<file path="src/rtl/bcd_countdown_timer.sv">
// Multi-digit BCD countdown timer (MM:SS by default) with borrow-chain decrement,
// run/pause/done control and validated parallel load.
module bcd_countdown_timer #(
  parameter int PAIRS        = 2,
  parameter int TOP_TENS_MAX = 5
) (
  input  logic                 clk,
  input  logic                 clear,
  input  logic                 tick,
  input  logic                 load,
  input  logic [4*2*PAIRS-1:0] load_value,
  input  logic                 start,
  input  logic                 stop,
  output logic [4*2*PAIRS-1:0] count,
  output logic                 running,
  output logic                 paused,
  output logic                 zero,
  output logic                 done,
  output logic                 load_err
);

  localparam int NDIG = 2 * PAIRS;
  localparam int W    = 4 * NDIG;

  typedef enum logic [1:0] {
    ST_IDLE   = 2'd0,
    ST_RUN    = 2'd1,
    ST_PAUSED = 2'd2
  } state_t;

  state_t         state_r, state_s;
  logic [W-1:0]   count_r, count_s;
  logic           done_r, done_s;
  logic           load_err_r, load_err_s;
  logic [W-1:0]   dec_s;
  logic           zero_s;

  // Largest legal value of digit idx; the most significant digit has its own ceiling.
  function automatic logic [3:0] digit_max(input int idx);
    if (idx == NDIG - 1) begin
      return 4'(TOP_TENS_MAX);
    end else if ((idx % 2) == 1) begin
      return 4'd5;
    end else begin
      return 4'd9;
    end
  endfunction

  function automatic logic [3:0] wrap_value(input int idx);
    if ((idx % 2) == 1) begin
      return 4'd5;
    end else begin
      return 4'd9;
    end
  endfunction

  function automatic logic value_legal(input logic [W-1:0] v);
    logic ok;
    ok = 1'b1;
    for (int i = 0; i < NDIG; i++) begin
      if (v[4*i +: 4] > digit_max(i)) begin
        ok = 1'b0;
      end else begin
        ok = ok;
      end
    end
    return ok;
  endfunction

  // A digit decrements only when every lower digit is zero; zero digits wrap.
  function automatic logic [W-1:0] decrement(input logic [W-1:0] v);
    logic [W-1:0] r;
    logic         borrow;
    r      = v;
    borrow = 1'b1;
    for (int i = 0; i < NDIG; i++) begin
      if (borrow) begin
        if (v[4*i +: 4] == 4'd0) begin
          r[4*i +: 4] = wrap_value(i);
        end else begin
          r[4*i +: 4] = v[4*i +: 4] - 4'd1;
        end
      end else begin
        r[4*i +: 4] = v[4*i +: 4];
      end
      borrow = borrow & (v[4*i +: 4] == 4'd0);
    end
    return r;
  endfunction

  assign zero_s = (count_r == {W{1'b0}});
  assign dec_s  = decrement(count_r);

  // Next state, next count and one-cycle pulses; priority load > stop > start > tick.
  always_comb begin
    state_s    = state_r;
    count_s    = count_r;
    done_s     = 1'b0;
    load_err_s = 1'b0;
    case (state_r)
      ST_IDLE, ST_PAUSED: begin
        if (load) begin
          if (value_legal(load_value)) begin
            count_s = load_value;
          end else begin
            load_err_s = 1'b1;
          end
        end else if (stop) begin
          if (state_r == ST_PAUSED) begin
            state_s = ST_IDLE;
          end else begin
            state_s = state_r;
          end
        end else if (start && !zero_s) begin
          state_s = ST_RUN;
        end else begin
          state_s = state_r;
        end
      end
      ST_RUN: begin
        // A load while running is ignored, so lower-priority inputs still act.
        if (stop) begin
          state_s = ST_PAUSED;
        end else if (tick && !zero_s) begin
          count_s = dec_s;
          if (dec_s == {W{1'b0}}) begin
            state_s = ST_IDLE;
            done_s  = 1'b1;
          end else begin
            state_s = ST_RUN;
          end
        end else begin
          state_s = ST_RUN;
        end
      end
      default: begin
        state_s = ST_IDLE;
        count_s = {W{1'b0}};
      end
    endcase
  end

  // State and output registers with synchronous clear.
  always_ff @(posedge clk) begin
    if (clear) begin
      state_r    <= ST_IDLE;
      count_r    <= {W{1'b0}};
      done_r     <= 1'b0;
      load_err_r <= 1'b0;
    end else begin
      state_r    <= state_s;
      count_r    <= count_s;
      done_r     <= done_s;
      load_err_r <= load_err_s;
    end
  end

  assign count    = count_r;
  assign running  = (state_r == ST_RUN);
  assign paused   = (state_r == ST_PAUSED);
  assign zero     = zero_s;
  assign done     = done_r;
  assign load_err = load_err_r;

endmodule

</file>
<file path="config.mk">
export PLATFORM = ihp-sg13g2
export DESIGN_NAME = bcd_countdown_timer
export DESIGN_NICKNAME = d
export VERILOG_FILES = /design/src/rtl/bcd_countdown_timer.sv
export SDC_FILE = /design/constraint.sdc
export NUM_CORES = 1
export LEC_CHECK = 0
export BUFFER_PORTS_ARGS = -buffer_cell sg13g2_buf_2
export CAP_MARGIN = 30
export CORE_UTILIZATION = 55
export DETAILED_ROUTE_END_ITERATION = 10
export GPL_TIMING_DRIVEN = 0
export PLACE_DENSITY = 0.82
export SLEW_MARGIN = 20
export SYNTH_ARGS = -nofsm -noshare
export SYNTH_HDL_FRONTEND = slang
export SYNTH_SLANG_ARGS = --single-unit
</file>
<file path="constraint.sdc">
create_clock -name clk -period 3 [get_ports clk]
set_input_delay 0.15 -clock clk [delete_from_list [all_inputs] [get_ports clk]]
set_output_delay 0.15 -clock clk [all_outputs]
set_load 0.005 [all_outputs]
</file>
# Word level (Yosys, flattened, before mapping)
# Cells that the tools add are included.
[totals]
ff_bits = 20
in_bits = 22
out_inout_bits = 21
[classes]
n_addsub = 4
n_lt_le_gt_ge = 4
eq_ne = 9
n_mux = 28
bitwise = 6
reduce_logical = 15
[ops]
columns = ["cell", "count"]
rows = [
  ["$mux 16", 4],
  ["$logic_not 16->1", 2],
  ["$pmux 16 s2", 1],
  ["$mux 4", 7],
  ["$logic_not 4->1", 4],
  ["$sub 4x1->4 const B", 4],
  ["$mux 2", 6],
  ["$mux 1", 9],
  ["$gt 4x3->1 const B", 2],
  ["$gt 4x4->1 const B", 2],
  ["$ne 2x2->1 const B", 3],
  ["$ne 3x3->1 const B", 2],
  ["$ne 2x1->1 const B", 2],
  ["$not 1->1", 4],
  ["$pmux 2 s2", 1],
  ["$reduce_and 4->1", 1],
  ["$reduce_or 4->1", 1],
  ["$reduce_and 3->1", 1],
  ["$reduce_or 3->1", 1],
  ["$and 1x1->1", 2],
  ["$eq 2x1->1 const B", 1],
  ["$eq 2x2->1 const B", 1],
  ["$logic_and 1x1->1", 2],
  ["$logic_not 2->1", 1],
  ["2 further kinds", 2],
]

# Logic depth before layout (Yosys ltp)
# Gate-level depths: netlist of the first run.
[depth]
word_depth = 10
ltp_mapped = 8
mapped_depth_nobuf = 6

# Worst setup path before layout of the first run
# OpenSTA, ideal clock, no wires.
[synth_timing]
kind = "register to register"
startpoint = "register count_r[0] (netlist: count[0])"
endpoint = "register count_r[11] (netlist: count[11])"
setup_ns = 0.139
arrival_time_ns = 1.211
required_time_ns = 2.861
path_slack_ns = 1.649
path_stages_with_launch = 9
period_less_slack_ns = 1.351
cell_sequence = "dfrbpq_1 > buf_8 > or4_1 > buf_4 > nor4_2 > a21o_2 > buf_8 > nor4_2 > a221oi_1"
[synth_via]
elab_chain_len = 6
elab_cells_between_ends = 11
classes_between = "eq/ne (1); mux (4); bitwise (1); reduce/logical (5)"
[synth_rtl]
columns = ["item", "line_no", "source"]
rows = [
  ["start, declared", "32", "logic [W-1:0] count_r, count_s;"],
  ["start signal, assigned", "147", "count_r <= {W{1'b0}};"],
  ["start signal, assigned", "152", "count_r <= count_s;"],
  ["$logic_not 4->1", "86", "borrow = borrow & (v[4*i +: 4] == 4'd0);"],
  ["$and 1x1->1", "86", ""],
  ["$mux 4", "77", "if (borrow) begin"],
  ["$mux 16", "124", "end else if (tick && !zero_s) begin"],
  ["$mux 16", "122", "if (stop) begin"],
  ["$pmux 16 s2", "100", "case (state_r)"],
]
# Parallel ways exist; a longest one is shown, timed or not. The select of a mux whose other input is x is not followed.
# A chain may end at the register's enable or synchronous reset.

# Final worst setup path of the first run
# Ends and elaborated chain as after synthesis.

==> flow_metrics.env, run 1 <==
export IMPL_cts_sinks=20
export IMPL_cts_tree="built"
export IMPL_setup_viol=0
export IMPL_tightest_slew_ps=437
export IMPL_r2r_start="count[0]$_SDFFE_PP0P_"
export IMPL_status="completed"
export IMPL_num_nets_final=301
export IMPL_ys_ff_latch=20
export IMPL_worstPathMaxFanout=8
export IMPL_antenna_found_initial=0
export IMPL_fin_ws_ps=1180
export IMPL_yosysUniqueCellTypes=35
export IMPL_path_cells="buf_8 > or4_1 > buf_4 > nor4_2 > a21o_2 > buf_8 > buf_1 > nor4_2 > a221oi_1"
export IMPL_clk_latency_ps=190
export IMPL_timing_slew_headroom_pct=82.6
export IMPL_rsz0062_at_grt="false"
export IMPL_grt_pass1_wl_mm=11.2
export IMPL_area_delta_synth_final_pct=23.1
export IMPL_cts_root_buf="buf_4"
export IMPL_wl_mm=7.09
export IMPL_synth_warnings=1
export IMPL_dp_cells=272
export IMPL_finalPower_mw=0.633
export IMPL_grt_pass1_vias=1796
export IMPL_ctsHoldBuffers=0
export IMPL_critPathSlowestCell="nor4_2"
export IMPL_htree_levels=2
export IMPL_clk_path_buf_depth=2
export IMPL_clock_skew_ps=5.55
export IMPL_seq_area_frac_synth_pct=34.9
export IMPL_synth_top_cell_by_area="dfrbpq_1"
export IMPL_reg2reg_setup_slack_ps=1180
export IMPL_crit_start="count[0]$_SDFFE_PP0P_"
export IMPL_synthTopCellsByCount="20 x dfrbpq_1, 16 x a21oi_1, 16 x o21ai_1"
export IMPL_cts_repair_resized=0
export IMPL_num_io_pins=43
export IMPL_crit_arrival_ps=1870
export IMPL_utilization_pct=71.5
export IMPL_wl_per_cell_um=25.6
export IMPL_viasPerCell=6.48
export IMPL_ir_worst_vdd_uv=947
export IMPL_max_freq_mhz=549
export IMPL_netlist_area_sq_mm=0.00281
export IMPL_ys_flop_type="dfrbpq_1"
export IMPL_drc=0
export IMPL_vias=1795
export IMPL_end_kind="flip-flop"
export IMPL_track_usage_pct=9.07
export IMPL_drive_gt1_share_pct=22.4
export IMPL_start_util_pct=58.1
export IMPL_diodes=0
export IMPL_postSynthAreaPerCell_sq_um=13.8
export IMPL_gp_congestion=0.509
export IMPL_drv_fanout=0
export IMPL_critPathRequiredTime_ps=3040
export IMPL_fin_cells=277
export IMPL_stdcell_area_sq_mm=0.00345
export IMPL_path_class="flip-flop to flip-flop"
export IMPL_die_x_um=106
export IMPL_placementRows=18
export IMPL_die_area_sq_mm=0.0113
export IMPL_cts_buffers=5
export IMPL_min_period_over_period_pct=60.8
export IMPL_fin_setup_tns_ps=0
export IMPL_hold_path_class="input port to flip-flop"
export IMPL_core_sq_mm=0.00483
export IMPL_drv_slew=0
export IMPL_die_h_um=106
export IMPL_hpwl_mm=5.64
export IMPL_fillCellCount=266
export IMPL_cts_setup_buffers=0
export IMPL_portBuffers=41
export IMPL_drv_cap=0
export IMPL_synth_area_leaders="dfrbpq_1 35%, a21oi_1 5.2%, o21ai_1 5.2%, nor3_1 4.8%, nor2_1 3.9%"
export IMPL_hold_violations=0
export IMPL_cpPeakStageDelay_ps=320
export IMPL_holdCritStartpoint="stop"
export IMPL_dr_pass1_iters=4
export IMPL_finalCriticalPeriod_ps=1820
export IMPL_power_density_mw_per_mm2=183
export IMPL_nWellTaps=0
export IMPL_leakage_nw=97.9
export IMPL_drtIter0Drc=198
export IMPL_clkTransAtPathRegs_ps=40
export IMPL_synth_top_area_share_pct=34.9
export IMPL_grt_max_degree=9
export IMPL_synthCells=203
export IMPL_grt_overflow=0
export IMPL_synth_most_common_cell="dfrbpq_1"
export IMPL_hold_slack_ps=140
export IMPL_final_antenna_net_count=0
export IMPL_dpl_worst_slack_ps=1250
export IMPL_start_kind="flip-flop"
export IMPL_dpl_cell_area_sq_mm=0.00338
where the power goes:
part	switching, mW	internal, mW	total, mW
Combinational	0.0751	0.0587	0.134
Sequential	0.00769	0.373	0.380
Clock	0.0579	0.0612	0.119
Total	0.141	0.493	0.633
area by class of cell:
type	count	area, sq um	share of cell area [%]
plain buffers	11	122	3.52
clock buffers	5	72.6	2.10
inverters	15	81.6	2.36
multi-input cells	156	1620	46.8
flip-flops and latches	20	980	28.4
tie cells	20	145	4.20
repair buffers	50	437	12.7
sequential cells by signal (all words and copies together) (netlist names):
signal and count:
done 1, state_r 2, count 16, load_err 1
worst max-delay path: cells and delay by family, from the launching register on:
kind                   cells  cell delay, ps
buffers and inverters      4             480
and+or+nand+nor            3             630
DFF                        1             190
AOI/OAI and AO/OA          2             370
routing by layer:
metal	wire, um	global-route usage [%]
Metal2	3340	22.4
Metal3	3200	14.5
Metal5	0	0
Metal4	552	0.261
path summary, 6_finish.rpt:
check                           depth (start not counted)                      end
worst max-delay path                                    9   count[11]$_SDFFE_PP0P_
worst max register to register                          9   count[11]$_SDFFE_PP0P_
worst min-delay path                                    2  state_r[0]$_SDFFE_PP0P_
worst min register to register                          2   count[12]$_SDFFE_PP0P_
kinds of logic (layout without fill, tap and decap cells):
kind of cell           Yosys count  after routing  share of synthesized area, %
multiplexers                     4              4                          2.59
AO/OA/AOI/OAI                   48             48                          17.6
AND/OR/NAND/NOR                103            103                          36.9
other                            1             20                         0.259
flip-flops                      20             20                          34.9
buffers and inverters           26             81                          7.24
XOR/XNOR                         1              1                         0.517
cell usage in the layout (no fill, tap or decap), types with 2 or more instances in the layout:
cell type,netlist,layout
buf_2,1,42
dfrbpq_1,20,20
tiehi,1,20
buf_1,7,16
o21ai_1,16,16
a21oi_1,16,16
inv_1,15,15
nor2_1,15,15
nor3_1,15,15
nand2_1,12,12
nor4_1,10,10
nand3_1,9,9
nand4_1,7,7
a22oi_1,7,7
buf_4,1,6
nor2b_1,6,6
and2_1,5,5
a221oi_1,5,5
or4_1,4,4
and3_1,4,4
mux2_1,4,4
nand2b_1,3,3
nor4_2,3,3
or4_2,3,3
buf_8,2,2
or3_2,2,2
a21o_1,2,2
Note: power is estimated with default switching activity, not from simulation.
==> run 2: changes to the inputs <==
--- a/config.mk
+++ b/config.mk
@@ -7,10 +7,10 @@
 export LEC_CHECK = 0
 export BUFFER_PORTS_ARGS = -buffer_cell sg13g2_buf_2
 export CAP_MARGIN = 30
-export CORE_UTILIZATION = 55
+export CORE_UTILIZATION = 49
 export DETAILED_ROUTE_END_ITERATION = 10
 export GPL_TIMING_DRIVEN = 0
-export PLACE_DENSITY = 0.82
+export PLACE_DENSITY = 0.77
 export SLEW_MARGIN = 20
 export SYNTH_ARGS = -nofsm -noshare
 export SYNTH_HDL_FRONTEND = slang
==> constraint.sdc (replaced) <==
create_clock -name clk -period 1.46 [get_ports clk]
set_input_delay 0.073 -clock clk [delete_from_list [all_inputs] [get_ports clk]]
set_output_delay 0.073 -clock clk [all_outputs]
set_load 0.005 [all_outputs]
==> flow_metrics.env, run 2 (same netlist as run 1, synthesis figures left out) <==
export IMPL_drtIter0Drc=179
export IMPL_dp_cells=272
export IMPL_busiest_layer="Metal2"
export IMPL_clkPwrFrac_pct=18.2
export IMPL_path_class="flip-flop to flip-flop"
export IMPL_fin_ws_ps=13.5
export IMPL_crit_end="count[11]$_SDFFE_PP0P_"
export IMPL_status="completed"
export IMPL_r2r_end="count[11]$_SDFFE_PP0P_"
export IMPL_stdcell_area_sq_mm=0.00367
export IMPL_p_seq_share_pct=58.0
export IMPL_rsz0062_at_grt="true"
export IMPL_hold_violations=0
export IMPL_crit_arrival_ps=1490
export IMPL_die_area_sq_mm=0.0123
export IMPL_portBuffers=41
export IMPL_drv_slew=0
export IMPL_gp_congestion=0.522
export IMPL_clk_path_buf_depth=2
export IMPL_drc=0
export IMPL_p_comb_share_pct=23.8
export IMPL_ir_worst_vdd_uv=12100
export IMPL_power_switching_mw=0.303
export IMPL_clkTransAtPathRegs_ps=40
export IMPL_crit_path_frequent_cell="nor4_2"
export IMPL_die_x_um=111
export IMPL_critical_path_top_delay_family="simple AND/OR/NAND/NOR gates"
export IMPL_wl_per_cell_um=26.5
export IMPL_clock_skew_ps=4.45
export IMPL_r2r_start="count[0]$_SDFFE_PP0P_"
export IMPL_clk_latency_ps=190
export IMPL_cts_tree="built"
export IMPL_end_kind="flip-flop"
export IMPL_vias=1825
export IMPL_drive_gt1_share_pct=26.7
export IMPL_path_cells="buf_8 > buf_1 > nor4_2 > nand4_1 > nor4_1 > nor4_2 > a221oi_1"
export IMPL_grt_overflow=0
export IMPL_multi_input_area_sq_mm=0.00165
export IMPL_dpl_worst_slack_ps=-277
export IMPL_drv_cap=0
export IMPL_seqCellArea_sq_um=985
export IMPL_start_kind="flip-flop"
export IMPL_cp_num_cells=7
export IMPL_fin_cells=288
export IMPL_cts_sinks=20
export IMPL_die_h_um=111
export IMPL_num_io_pins=43
export IMPL_timing_slew_headroom_pct=86.6
export IMPL_drv_fanout=0
export IMPL_nWellTaps=0
export IMPL_cts_root_buf="buf_4"
export IMPL_placementRows=19
export IMPL_hold_slack_ps=55.8
export IMPL_critPathSlowestCell="nand4_1"
export IMPL_layout_common_cells="46 x buf_2, 20 x tiehi, 19 x buf_1"
export IMPL_layout_commonest_cell="buf_2"
export IMPL_rr_worst_depth=7
export IMPL_reg2reg_setup_slack_ps=10
export IMPL_min_period_over_period_pct=99.1
export IMPL_cpPeakStageDelay_ps=250
export IMPL_max_freq_mhz=691
export IMPL_crit_start="count[0]$_SDFFE_PP0P_"
export IMPL_p_sw_share_pct=22.4
export IMPL_grt_max_degree=9
export IMPL_grtUsagemetal3_pct=13.1
export IMPL_grt_use_metal4_pct=0.628
export IMPL_hpwl_mm=5.70
export IMPL_start_util_pct=51.9
export IMPL_worstPathMaxFanout=6
export IMPL_num_nets_final=312
export IMPL_power_internal_mw=1.05
export IMPL_setup_viol=0
export IMPL_power_density_mw_per_mm2=369
export IMPL_path_buf_inv=2
export IMPL_core_sq_mm=0.00541
export IMPL_viasPerCell=6.34
export IMPL_leakage_nw=126
export IMPL_fin_setup_tns_ps=0
export IMPL_hold_path_class="input port to flip-flop"
export IMPL_antenna_found_initial=0
export IMPL_fillCellCount=300
export IMPL_wl_mm=7.62
export IMPL_grt_pass1_vias=1776
export IMPL_grt_pass1_wl_mm=11.6
export IMPL_grt_use_metal2_pct=22.3
export IMPL_final_antenna_net_count=0
export IMPL_dr_pass1_iters=4
export IMPL_ctsHoldBuffers=0
export IMPL_dpl_cell_area_sq_mm=0.00338
export IMPL_finalCriticalPeriod_ps=1450
export IMPL_critPathRequiredTime_ps=1500
export IMPL_diodes=0
export IMPL_htree_levels=2
export IMPL_track_usage_pct=8.70
export IMPL_area_delta_synth_final_pct=30.6
export IMPL_tightest_slew_ps=337
export IMPL_largest_reg_flops=16
export IMPL_cts_buffers=5
run 2: metrics by stage:
| stage | utilization [%] | total power, mW |
|---|---|---|
| after global routing | 67.8 | 1.42 |
| after floorplan | - | 0.962 |
| after detailed placement | 62.5 | 1.06 |
| final | 67.8 | 1.35 |
| after CTS | 64.3 | 1.32 |
| after global placement | 61.3 | 1.05 |
run 2: timing repair:
action	in CTS	in global routing
pin swaps	2	8
gates resized for setup	6	17
endpoints found under the setup margin	15	16
setup buffers	2	10
run 2: power by group through the flow:
stage               Clock, mW  Sequential [mW]  Combinational [mW]
finish                  0.245            0.784               0.322
CTS                     0.262            0.783               0.277
global route            0.284            0.786               0.348
floorplan                   0            0.787               0.175
global placement            0            0.790               0.260
detailed placement          0            0.790               0.267
run 2: layout make-up:
cell class | count | area share, %
flip-flops and latches | 20 | 26.9
inverters | 15 | 2.23
repair buffers | 62 | 16.6
multi-input cells | 156 | 45.0
plain buffers | 10 | 3.36
tie cells | 20 | 3.96
clock buffers | 5 | 1.98
run 2: how the worst min path moves through the flow:
stage	slack [ps]	end	from	depth (start not counted)
3_3_place_gp	260	state_r[0]$_SDFFE_PP0P_	stop	2
3_5_place_dp	250	done$_SDFF_PP0_	stop	2
5_1_grt	40	state_r[0]$_SDFFE_PP0P_	stop	2
6_report	60	done$_SDFF_PP0_	stop	2
4_1_cts	40	done$_SDFF_PP0_	stop	2
2_1_floorplan	130	state_r[0]$_SDFFE_PP0P_	stop	1
run 2: per-layer routing:
metal   vias to the layer above  wire [um]
Metal2                      782       3580
Metal4                        2        761
Metal1                      915          -
Metal3                      126       3270
Metal5                        -         12
run 2: worst register-to-register path: cells and delay by family (launching register included):
family / cells / stage delay (ps)
compound gates: 1 / 150
buf+inv: 2 / 180
flops: 1 / 190
simple gates: 4 / 800
